File: src/rtl/fifo_sync_flags.sv
// Single-clock FIFO with occupancy count, programmable almost-full/almost-empty
// thresholds, standard or first-word-fall-through read mode, and error pulses.
module fifo_sync_flags #(
    parameter int unsigned WIDTH    = 32,
    parameter int unsigned DEPTH    = 16,
    parameter int unsigned FWFT     = 0,
    parameter int unsigned AF_LEVEL = DEPTH - 2,
    parameter int unsigned AE_LEVEL = 2
) (
    input  logic                     clk,
    input  logic                     rst_n,
    input  logic                     wr_en,
    input  logic [WIDTH-1:0]         data_in,
    input  logic                     rd_en,
    output logic [WIDTH-1:0]         data_out,
    output logic                     rd_valid,
    output logic                     full,
    output logic                     empty,
    output logic                     almost_full,
    output logic                     almost_empty,
    output logic [$clog2(DEPTH):0]   count,
    output logic                     overflow,
    output logic                     underflow
);

    localparam int unsigned PTR_W = $clog2(DEPTH);
    localparam int unsigned CNT_W = PTR_W + 1;

    // Reject illegal parameterisations at elaboration.
    if (WIDTH < 1) begin : g_bad_width
        $error("fifo_sync_flags: WIDTH must be >= 1");
    end
    if (DEPTH < 4 || (DEPTH & (DEPTH - 1)) != 0) begin : g_bad_depth
        $error("fifo_sync_flags: DEPTH must be a power of two >= 4");
    end
    if (FWFT > 1) begin : g_bad_fwft
        $error("fifo_sync_flags: FWFT must be 0 or 1");
    end
    if (AF_LEVEL < 1 || AF_LEVEL > DEPTH) begin : g_bad_af
        $error("fifo_sync_flags: AF_LEVEL must be in 1..DEPTH");
    end
    if (AE_LEVEL >= DEPTH) begin : g_bad_ae
        $error("fifo_sync_flags: AE_LEVEL must be in 0..DEPTH-1");
    end

    logic [WIDTH-1:0] mem_q [DEPTH];
    logic [PTR_W-1:0] wr_ptr_q, wr_ptr_d;
    logic [PTR_W-1:0] rd_ptr_q, rd_ptr_d;
    logic [CNT_W-1:0] count_q, count_d;
    logic [WIDTH-1:0] data_q, data_d;
    logic             rd_valid_q, rd_valid_d;
    logic             overflow_q, overflow_d;
    logic             underflow_q, underflow_d;
    logic             rd_acc_c, wr_acc_c;

    // Status flags decode directly from the occupancy register.
    assign empty        = (count_q == '0);
    assign full         = (count_q == CNT_W'(DEPTH));
    assign almost_full  = (count_q >= CNT_W'(AF_LEVEL));
    assign almost_empty = (count_q <= CNT_W'(AE_LEVEL));
    assign count        = count_q;
    assign overflow     = overflow_q;
    assign underflow    = underflow_q;

    // Accept decisions on pre-edge state; a read frees a slot for a write when full.
    always_comb begin
        rd_acc_c = rd_en && !empty;
        wr_acc_c = wr_en && (!full || rd_acc_c);
    end

    // Next-state for pointers, occupancy, read data and error pulses.
    always_comb begin
        wr_ptr_d    = wr_ptr_q;
        rd_ptr_d    = rd_ptr_q;
        count_d     = count_q;
        data_d      = data_q;
        rd_valid_d  = 1'b0;
        overflow_d  = wr_en && !wr_acc_c;
        underflow_d = rd_en && !rd_acc_c;

        if (wr_acc_c) begin
            wr_ptr_d = wr_ptr_q + PTR_W'(1);
        end
        if (rd_acc_c) begin
            rd_ptr_d   = rd_ptr_q + PTR_W'(1);
            data_d     = mem_q[rd_ptr_q];
            rd_valid_d = 1'b1;
        end
        case ({wr_acc_c, rd_acc_c})
            2'b10:   count_d = count_q + CNT_W'(1);
            2'b01:   count_d = count_q - CNT_W'(1);
            default: count_d = count_q;
        endcase
    end

    // State registers with synchronous active-low reset.
    always_ff @(posedge clk) begin
        if (!rst_n) begin
            wr_ptr_q    <= '0;
            rd_ptr_q    <= '0;
            count_q     <= '0;
            data_q      <= '0;
            rd_valid_q  <= 1'b0;
            overflow_q  <= 1'b0;
            underflow_q <= 1'b0;
        end else begin
            wr_ptr_q    <= wr_ptr_d;
            rd_ptr_q    <= rd_ptr_d;
            count_q     <= count_d;
            data_q      <= data_d;
            rd_valid_q  <= rd_valid_d;
            overflow_q  <= overflow_d;
            underflow_q <= underflow_d;
        end
    end

    // Storage array; not reset, and writes are suppressed during reset.
    always_ff @(posedge clk) begin
        if (rst_n && wr_acc_c) begin
            mem_q[wr_ptr_q] <= data_in;
        end
    end

    // Read-port presentation: head word shown live in FWFT, registered otherwise.
    if (FWFT != 0) begin : g_fwft
        assign data_out = empty ? '0 : mem_q[rd_ptr_q];
        assign rd_valid = !empty;
    end else begin : g_std
        assign data_out = data_q;
        assign rd_valid = rd_valid_q;
    end

endmodule

File: config.mk
export PLATFORM = asap7
export DESIGN_NAME = fifo_sync_flags
export DESIGN_NICKNAME = d
export VERILOG_FILES = /design/src/rtl/fifo_sync_flags.sv
export SDC_FILE = /design/constraint.sdc
export NUM_CORES = 1
export LEC_CHECK = 0
export BUFFER_PORTS_ARGS = -buffer_cell BUFx4_ASAP7_75t_R
export CAP_MARGIN = 20
export CORE_MARGIN = 1
export CORE_UTILIZATION = 67
export CORNER = TC
export CTS_CLUSTER_SIZE = 28
export DETAILED_ROUTE_END_ITERATION = 6
export HOLD_SLACK_MARGIN = 12.0
export PLACE_DENSITY = 0.95
export SETUP_SLACK_MARGIN = 2.0
export SLEW_MARGIN = 5
export SYNTH_ARGS = -nofsm -noshare
export SYNTH_HDL_FRONTEND = slang
export SYNTH_SLANG_ARGS = --single-unit
File: constraint.sdc
# times in ps, capacitances in fF
create_clock -name clk -period 680 [get_ports clk]
set_input_delay 68 -clock clk [delete_from_list [all_inputs] [get_ports clk]]
set_output_delay 68 -clock clk [all_outputs]
set_load 0.5 [all_outputs]
==> results of run 1 <==
layout make-up:
type / instances / area [um2] / share of cell area [%]
Multi-Input combinational cell: 1801 / 179.4 / 46.79
Sequential cell: 560 / 163.3 / 42.61
Timing Repair Buffer: 143 / 14.27 / 3.724
Clock buffer: 41 / 10.85 / 2.830
Inverter: 226 / 9.958 / 2.598
Tap cell: 174 / 5.074 / 1.324
Clock inverter: 6 / 0.4811 / 0.1255
critical path, delay by kind of cell, from the launching register on:
family | cells | cell delay (ps)
flops | 1 | 130
buf+inv | 1 | 65
compound gates | 4 | 175
worst paths after layout:
kind                 from            end  slack, ps  cells past startpoint
min           data_in[13]  mem_q[14][13]         15                      2
max reg2reg   rd_ptr_q[0]   data_out[11]        210                      5
max           rd_ptr_q[0]   data_out[11]        210                      5
min reg2reg  mem_q[6][26]   mem_q[6][26]         53                      1
flip-flops by register name (all words and copies together) (netlist names):
name,flops
count,5
data_out,32
mem_q,512
overflow,1
rd_ptr_q,4
rd_valid,1
underflow,1
wr_ptr_q,4
metrics by stage:
step / cell area (um2) / util (%) / setup WS, ps / total power (W) / hold WS (ps)
2_1_floorplan: 377.7 / - / 307.5 / 0.002151 / 50.98
3_3_place_gp: 369.7 / 66.39 / 223.3 / 0.002228 / 52.12
3_5_place_dp: 369.7 / 66.39 / 214.3 / 0.002246 / 52.93
4_1_cts: 382.4 / 68.67 / 244.9 / 0.002881 / 12.55
5_1_grt: 383.3 / 68.84 / 219.0 / 0.002960 / 12.16
6_report: 383.3 / 68.84 / 209.5 / 0.002900 / 15.44
per-layer routing:
metal	track usage (%)	vias to the layer above	routed length, um
M1	-	9297	-
M6	0	0	3
M3	29.20	2030	3885
M5	1.525	2	111
M7	0	-	0
M4	2.913	150	1146
M2	31.40	13605	2482
timing repair:
action / CTS / global route
gates resized for setup: 0 / 0
endpoints found under the hold margin: 78 / 13
hold buffers: 19 / 7
synthesized netlist by cell type (all sizes together):
master  number  area (um2)
NAND3        1      0.1604
OR2          3      0.2624
FA           2      0.4082
AOI21        1      0.1166
AND2       139       12.16
NAND2      600       52.55
BUF        255       25.09
AND3         9      0.8019
NOR2        56       4.899
XNOR2        5      0.8019
DFFHQN     560       163.3
AND5         3      0.5249
OA211      204       23.79
OR4          6      0.6269
OAI21       67       7.815
AO221       21       3.062
OA33        20       2.916
AO21       193       16.88
AO32         1      0.1166
AO31         1      0.2333
AOI221      42       8.573
INV        226       9.958
OA21       358       36.54
AND4         5      0.5249
OR3         64       5.599
power groups by stage:
stage	Combinational (W)	Clock, W	Sequential, W
after detailed placement	0.000855	0	0.00139
after CTS	0.000863	0.000660	0.00136
after global routing	0.000912	0.000684	0.00136
final	0.000879	0.000664	0.00136
after global placement	0.000842	0	0.00139
after floorplan	0.000786	0	0.00137
logic make-up (layout without fill, tap and decap cells):
logic type | Yosys count | in the layout | synth area share [%]
AOI/OAI and AO/OA | 908 | 908 | 26.49
and+or+nand+nor | 886 | 886 | 20.68
DFF | 560 | 560 | 43.23
buffers and inverters | 481 | 416 | 9.280
xor gates and xnor gates | 5 | 5 | 0.2123
adders and majority gates | 2 | 2 | 0.1081
==> out/qor.yml, run 1 <==
clock_network:
  root_buffer: "BUFx8"
  cts_sinks: 560
  cts_buffer_depth: 3
  clk_latency_ps: 102
  cts_setup_buffers: 0
  h-tree-depth: 1
  cts_inserted_buffers: 27
  cts_tree: "done"
  clk_pin_slew_worst_paths_ps: 21
pwr:
  leakagePower_nw: 368.9
  power_switching_w: 0.0008656
  pwr_density_cell_nw_per_um2: 7565
  ir_drop_mv: 4.050
  p_int_w: 0.002034
  comb_power_share_pct: 30.3
  clkPwrFrac_pct: 22.9
  switching_share_pct: 29.85
  pwr-share-seq_pct: 46.8
worst_setup_path:
  crit_arrival_ps: 558
  slowest_delay_ps: 130
  critPathCaptureType: "flip-flop"
  cp_common_cell: "OA211x2"
  crit_slowest_cell: "DFFHQNx3"
  worstPathRequired_ps: 767
  cp-start-kind: "flip-flop"
  worstPathMaxFanout: 136
  path_cells: "BUFx10, OA211x2, OA33x2, AO21x1, OA211x2"
  critPathKind: "flip-flop to flip-flop"
routing:
  drt-pass1-iter-count: 6
  drt_wl_total_mm: 7.631
  vias_per_cell: 8.500
  routedWlPerCell_um: 2.586
  drc: 0
  via_count: 25084
  ant_nets: 0
  drtIter0Drc: 622
placement:
  dp_hpwl_mm: 4.524
  io_buffers: 79
  place_inst: 2877
  place_congestion: 0.5642
finish:
  final_cell_mix: "NAND2x1 (599), DFFHQNx1 (558), OA21x2 (358)"
  drive_gt1_share_pct: 33.53
  fin_nets: 2797
  fin_cells: 2951
  antennaDiodeCount: 0
  syn2layout_area_growth_pct: 1.490
  fillCellCount: 2380
  mostFrequentLayoutCell: "NAND2x1"
timing:
  drv_slew: 0
  setup-tns-final_ps: 0
  hold_viol_final: 0
  rsz0062_at_grt: "false"
  fmax_mhz: 2126
  finalSetupViolCount: 0
  fin_crit_ps: 470.5
  relSlewSlack_pct: 9.621
  worst_slew_pin_slew_ps: 289.2
  fin_crit_sh_pct: 69.19
  fin_skew_ps: 11.90
logic_synthesis:
  yosysSeqAreaShare_pct: 43.23
  synthesis.nets: 2880
  synth_area_per_cell_um2: 0.1329
  yosys_warnings: 1
  syn_area_um2: 377.7
  ys_types: 36
  ys_ff_latch: 560
  synth_cells: 2842
floorplanning:
  num_rows: 87
  die_w_um: 25.74
  io-pin-count: 80
  die_h_um: 25.74
  dieArea_um2: 662.7
  fp.coreArea_um2: 556.9
  initial_core_util_pct: 67.83
grt:
  grt_start_max_net_pins: 137
  grt_pass1_vias: 22727
  grt_usage_pct: 13.47
  grt_overflow: 0
  grt_first_pass_wirelength_mm: 11.82
run_status:
  status: "complete, no violations"
flow_run:
  cap_violations: 0
min_path:
  hold_path_class: "primary input to flip-flop"
Power figures use the tool's default switching activity.
==> run 2, diff against run 1 <==
--- a/config.mk
+++ b/config.mk
@@ -8,12 +8,12 @@
 export BUFFER_PORTS_ARGS = -buffer_cell BUFx4_ASAP7_75t_R
 export CAP_MARGIN = 20
 export CORE_MARGIN = 1
-export CORE_UTILIZATION = 67
+export CORE_UTILIZATION = 56
 export CORNER = TC
 export CTS_CLUSTER_SIZE = 28
 export DETAILED_ROUTE_END_ITERATION = 6
 export HOLD_SLACK_MARGIN = 12.0
-export PLACE_DENSITY = 0.95
+export PLACE_DENSITY = 0.88
 export SETUP_SLACK_MARGIN = 2.0
 export SLEW_MARGIN = 5
 export SYNTH_ARGS = -nofsm -noshare
==> constraint.sdc (replaced) <==
# times in ps, capacitances in fF
create_clock -name clk -period 424 [get_ports clk]
set_input_delay 42.4 -clock clk [delete_from_list [all_inputs] [get_ports clk]]
set_output_delay 42.4 -clock clk [all_outputs]
set_load 0.5 [all_outputs]
==> out/qor.yml, run 2 (synthesized netlist as in run 1, its figures left out) <==
clock_network:
  clk_latency_ps: 101  # about the same
  cts_inserted_buffers: 29  # +7.4%
  cts_sinks: 560  # unchanged
  h-tree-depth: 1  # unchanged
  root_buffer: "BUFx8"
  clk_pin_slew_worst_paths_ps: 19  # -2 ps
  cts_tree: "done"
  cts_buffer_depth: 3  # unchanged
finish:
  mostFrequentLayoutCell: "NAND2x1"
  syn2layout_area_growth_pct: 4.088
  antennaDiodeCount: 0  # unchanged
  final_cell_mix: "NAND2x1 (599), DFFHQNx1 (558), OA21x2 (358)"
  regMostFlops: "mem_q"
  fillCellCount: 2908  # +22%
  multiInputGateArea_um2: 179.4  # unchanged
  postLayoutCellArea_um2: 393.2  # +2.6%
  largest_reg_flops: 512  # unchanged
  drive_gt1_share_pct: 35.32  # +1.8 points
  sequential_cell_area_um2: 163.3  # unchanged
  fin_nets: 2870  # +2.6%
timing:
  drv_slew: 0  # unchanged
  finalSetupViolCount: 0  # unchanged
  fin_skew_ps: 12.41  # +0.5114 ps
  fin_crit_sh_pct: 96.11  # +27 points
  setup-tns-final_ps: 0  # unchanged
  hold_viol_final: 0  # unchanged
  fmax_mhz: 2454  # +15%
  fin_crit_ps: 407.5  # -62.98 ps
  rsz0062_at_grt: "false"
  worst_slew_pin_slew_ps: 275.6  # -13.64 ps
  relSlewSlack_pct: 13.88  # +4.3 points
placement:
  placed_area_um2: 374.1  # +1.2%
  place_congestion: 0.5639  # about the same
  io_buffers: 79  # unchanged
  dp_hpwl_mm: 4.528  # about the same
floorplanning:
  fp.coreArea_um2: 664.8  # +19%
  dieArea_um2: 782.3  # +18%
  initial_core_util_pct: 56.81  # -11 points
  num_rows: 95  # +9.2%
  io-pin-count: 80  # unchanged
  die_w_um: 27.97  # +8.7%
  die_h_um: 27.97  # +8.7%
routing:
  dr_wl_m4_mm: 1.048  # -8.6%
  drt-pass1-iter-count: 4  # -2
  drtIter0Drc: 573  # -7.9%
  vias_per_cell: 8.145  # -4.2%
  drc: 0  # unchanged
  drt_wl_total_mm: 7.800  # +2.2%
  routedWlPerCell_um: 2.523  # -2.4%
  wl_m3_mm: 3.965  # +2.1%
  m2Wirelength_mm: 2.611  # +5.2%
  ant_nets: 0  # unchanged
  via_count: 25185  # +0.40%
worst_setup_path:
  worstPathMaxFanout: 114  # -16%
  crit_arrival_ps: 496  # -62 ps
  critPathKind: "flip-flop to flip-flop"
  critPathCaptureType: "flip-flop"
  worstPathRequired_ps: 513  # -255 ps
  cp-start-kind: "flip-flop"
pwr:
  ir_drop_mv: 6.115  # +51%
  pwr_density_cell_nw_per_um2: 12080  # +60%
  leakagePower_nw: 381.1  # +3.3%
grt:
  grt_first_pass_wirelength_mm: 12.05  # +2.0%
  grt_pass1_vias: 22657  # -0.31%
  grt_start_max_net_pins: 125  # -8.8%
  grt_overflow: 0  # unchanged
  grt_usage_pct: 11.62  # -1.9 points
run_status:
  status: "complete, no violations"
min_path:
  hold_path_class: "primary input to flip-flop"
flow_run:
  cap_violations: 0  # unchanged
[run 2: area by class of cell]
type	count	area share, %
Clock buffer	47	3.134
Clock inverter	6	0.1298
Inverter	226	2.533
Multi-Input combinational cell	1801	45.62
Sequential cell	560	41.55
Tap cell	238	1.765
Timing Repair Buffer	214	5.270
[run 2: worst max-delay path, stage by stage, from the launching register on]
cell and delay, ps:
DFFHQNx3 90, BUFx10 45, OA211x2 70, OR3x1 33
AO221x1 36, OA211x2 39
[run 2: path summary, 6_finish.rpt]
kind / from / end / slack, ps / cells after the start
min: wr_en / count[4] / 23 / 5
max reg2reg: rd_ptr_q[0] / data_out[26] / 17 / 5
min reg2reg: mem_q[10][25] / mem_q[10][25] / 52 / 1
max: rd_ptr_q[0] / data_out[26] / 17 / 5
[run 2: report_power, final]
part,switching [W],internal [W]
sequential,0.000172,0.00199
combinational,0.000684,0.000753
clock,0.000539,0.000614
[run 2: what timing repair did]
item | in CTS | in global routing
endpoints found under the hold margin | 527 | 0
hold buffers | 86 | 0
setup buffers | 0 | 0
resized for setup | 0 | 0
[run 2: metal layers]
| layer | up-vias | global-route usage, % |
|---|---|---|
| M7 | - | 0 |
| M6 | 2 | 0 |
| M5 | 4 | 1.804 |
| M4 | 195 | 2.003 |
| M3 | 1758 | 25.12 |
| M2 | 13779 | 27.16 |
| M1 | 9447 | - |
[run 2: through the flow]
stage / total power, W / instances / hold WS (ps) / setup WS [ps] / util [%]
floorplan: 0.003450 / 2842 / 44.25 / 51.46 / -
global placement: 0.003592 / 2953 / 52.15 / 34.84 / 56.26
detailed placement: 0.003620 / 2953 / 52.64 / 24.96 / 56.26
CTS: 0.004740 / 3092 / 18.93 / 27.48 / 59.13
global route: 0.004856 / 3092 / 20.17 / 15.74 / 59.13
finish: 0.004749 / 3092 / 23.31 / 16.51 / 59.13
==> run 3, diff against run 2 <==
--- a/config.mk
+++ b/config.mk
@@ -10,6 +10,7 @@
 export CORE_MARGIN = 1
 export CORE_UTILIZATION = 56
 export CORNER = TC
+export CTS_BUF_LIST = BUFx16f_ASAP7_75t_R
 export CTS_CLUSTER_SIZE = 28
 export DETAILED_ROUTE_END_ITERATION = 6
 export HOLD_SLACK_MARGIN = 12.0
==> out/qor.yml, run 3 (synthesized netlist as in run 1, its figures left out) <==
clock_network:
  h-tree-depth: 1  # unchanged
  cts_buffer_depth: 3  # unchanged
  cts_sinks: 560  # unchanged
  clk_latency_ps: 81  # -20 ps
  cts_resized: 0  # unchanged
  cts_inserted_buffers: 29  # unchanged
  clk_pin_slew_worst_paths_ps: 21  # +2 ps
  cts_tree: "done"
  root_buffer: "BUFx16f"
worst_setup_path:
  critPathCaptureType: "flip-flop"
  worstPathRequired_ps: 494  # -19 ps
  crit_arrival_ps: 472  # -24 ps
  cp-start-kind: "flip-flop"
  crit_slowest_cell: "DFFHQNx1"
  path_cells: "AND5x2, OR3x1, INVx2, FAx1, INVx1, FAx1, INVx1, OA21x2, AO32x1, XNOR2x2, AND2x2"
  slowest_delay_ps: 74  # -16 ps
  crit_family: "simple AND/OR/NAND/NOR gates"
  reg2reg_to: "count[3]"
  worstPathMaxFanout: 7  # -94%
  reg2reg_from: "count[2]"
  critPathKind: "flip-flop to flip-flop"
  path_buf_inv: 3  # +2
  rrSetupSlack_ps: 21  # +5 ps
  r2r_cells: 11  # +6
floorplanning:
  die_w_um: 27.97  # unchanged
  die_h_um: 27.97  # unchanged
  io-pin-count: 80  # unchanged
  initial_core_util_pct: 56.81  # unchanged
  dieArea_um2: 782.3  # unchanged
  fp.coreArea_um2: 664.8  # unchanged
  num_rows: 95  # unchanged
routing:
  dr_wl_m4_mm: 1.072  # +2.3%
  routedWlPerCell_um: 2.532  # +0.37%
  drtIter0Drc: 565  # -1.4%
  drc: 0  # unchanged
  via_count: 24814  # -1.5%
  wl_m3_mm: 3.903  # -1.6%
  vias_per_cell: 8.152  # about the same
  ant_nets: 0  # unchanged
  drt-pass1-iter-count: 6  # +2
  m2Wirelength_mm: 2.566  # -1.7%
  drt_wl_total_mm: 7.707  # -1.2%
timing:
  hold_viol_final: 0  # unchanged
  finalWorstSetupSlack_ps: 21.26  # +4.753 ps
  relSlewSlack_pct: 33.44  # +20 points
  drv_slew: 0  # unchanged
  worst_slew_pin_slew_ps: 213.0  # -62.59 ps
  setup-tns-final_ps: 0  # unchanged
  fin_crit_sh_pct: 94.99  # -1.1 points
  fmax_mhz: 2483  # +1.2%
  finalSetupViolCount: 0  # unchanged
  fin_crit_ps: 402.7  # -4.753 ps
  rsz0062_at_grt: "false"
  fin_skew_ps: 9.824  # -2.584 ps
min_path:
  hold_path_class: "primary input to flip-flop"
  worstHoldStart: "data_in[14]"
  hold_depth: 3  # -2
  hold_path_end: "mem_q[3][14]"
finish:
  largest_reg_flops: 512  # unchanged
  regMostFlops: "mem_q"
  syn2layout_area_growth_pct: 2.837
  mostFrequentLayoutCell: "NAND2x1"
  final_cell_mix: "NAND2x1 (599), DFFHQNx1 (558), OA21x2 (358)"
  fillCellCount: 2924  # +0.55%
  drive_gt1_share_pct: 34.11  # -1.2 points
  sequential_cell_area_um2: 163.3  # unchanged
  antennaDiodeCount: 0  # unchanged
  multiInputGateArea_um2: 179.4  # unchanged
  fin_nets: 2822  # -1.7%
  finalCoreUtilization_pct: 58.42  # -0.71 points
flow_run:
  cap_violations: 0  # unchanged
grt:
  grt_usage_pct: 11.49  # -0.12 points
  grt_start_max_net_pins: 125  # unchanged
  grt_overflow: 0  # unchanged
  grt_first_pass_wirelength_mm: 11.94  # -0.92%
  grt_pass1_vias: 22455  # -0.89%
pwr:
  pwr_density_cell_nw_per_um2: 12010  # -0.56%
  ir_drop_mv: 5.963  # -2.5%
  power_w: 0.004666  # -1.8%
  leakagePower_nw: 375.8  # -1.4%
placement:
  dp_hpwl_mm: 4.528  # unchanged
  io_buffers: 79  # unchanged
  post-place-ws_ps: 24.96  # unchanged
  place_congestion: 0.5639  # unchanged
run_status:
  status: "complete, no violations"
run 3: through the flow:
step,instances,hold slack [ps],cell area (um2)
finish,3044,22.80,388.4
global route,3044,19.11,388.4
CTS,3044,19.70,388.4
detailed placement,2953,52.64,374.1
global placement,2953,52.15,374.1
floorplan,2842,44.25,377.7
run 3: worst max-delay path by stage:
stage	from	end	slack (ps)	depth (start not counted)
after floorplan	count[3]	count[3]	51	11
after global placement	count[2]	count[3]	35	11
after detailed placement	count[2]	count[3]	25	11
after CTS	count[2]	count[3]	28	11
after global routing	count[2]	count[3]	16	11
final	count[2]	count[3]	21	11
run 3: worst register-to-register path, stage by stage (launching register included):
cell and delay [ps]:
DFFHQNx1 74, AND5x2 57, OR3x1 35, INVx2 21, FAx1 32, INVx1 26, FAx1 33, INVx1 14
OA21x2 19, AO32x1 33, XNOR2x2 30, AND2x2 19
run 3: power by group:
group / internal (W) / switching, W
sequential: 0.00199 / 0.000172
combinational: 0.000746 / 0.000681
clock: 0.000534 / 0.000544
run 3: cell type report:
type | count | share of cell area [%]
Multi-Input combinational cell | 1801 | 46.18
Sequential cell | 560 | 42.05
Timing Repair Buffer | 166 | 4.433
Clock inverter | 21 | 0.3453
Clock buffer | 32 | 2.643
Tap cell | 238 | 1.787
Inverter | 226 | 2.564
run 3: what timing repair did:
action	CTS	global route
setup buffers	0	0
hold buffers	38	0
endpoints found under the hold margin	505	0
run 3: routing by layer:
| metal | up-vias | part of all wire [%] | global-route usage [%] |
|---|---|---|---|
| M7 | - | 0 | 0 |
| M3 | 1754 | 51 | 24.77 |
| M2 | 13537 | 33 | 27.04 |
| M5 | 0 | 2.2 | 1.799 |
| M4 | 172 | 14 | 1.915 |
| M6 | 0 | 0 | 0 |
| M1 | 9351 | - | - |
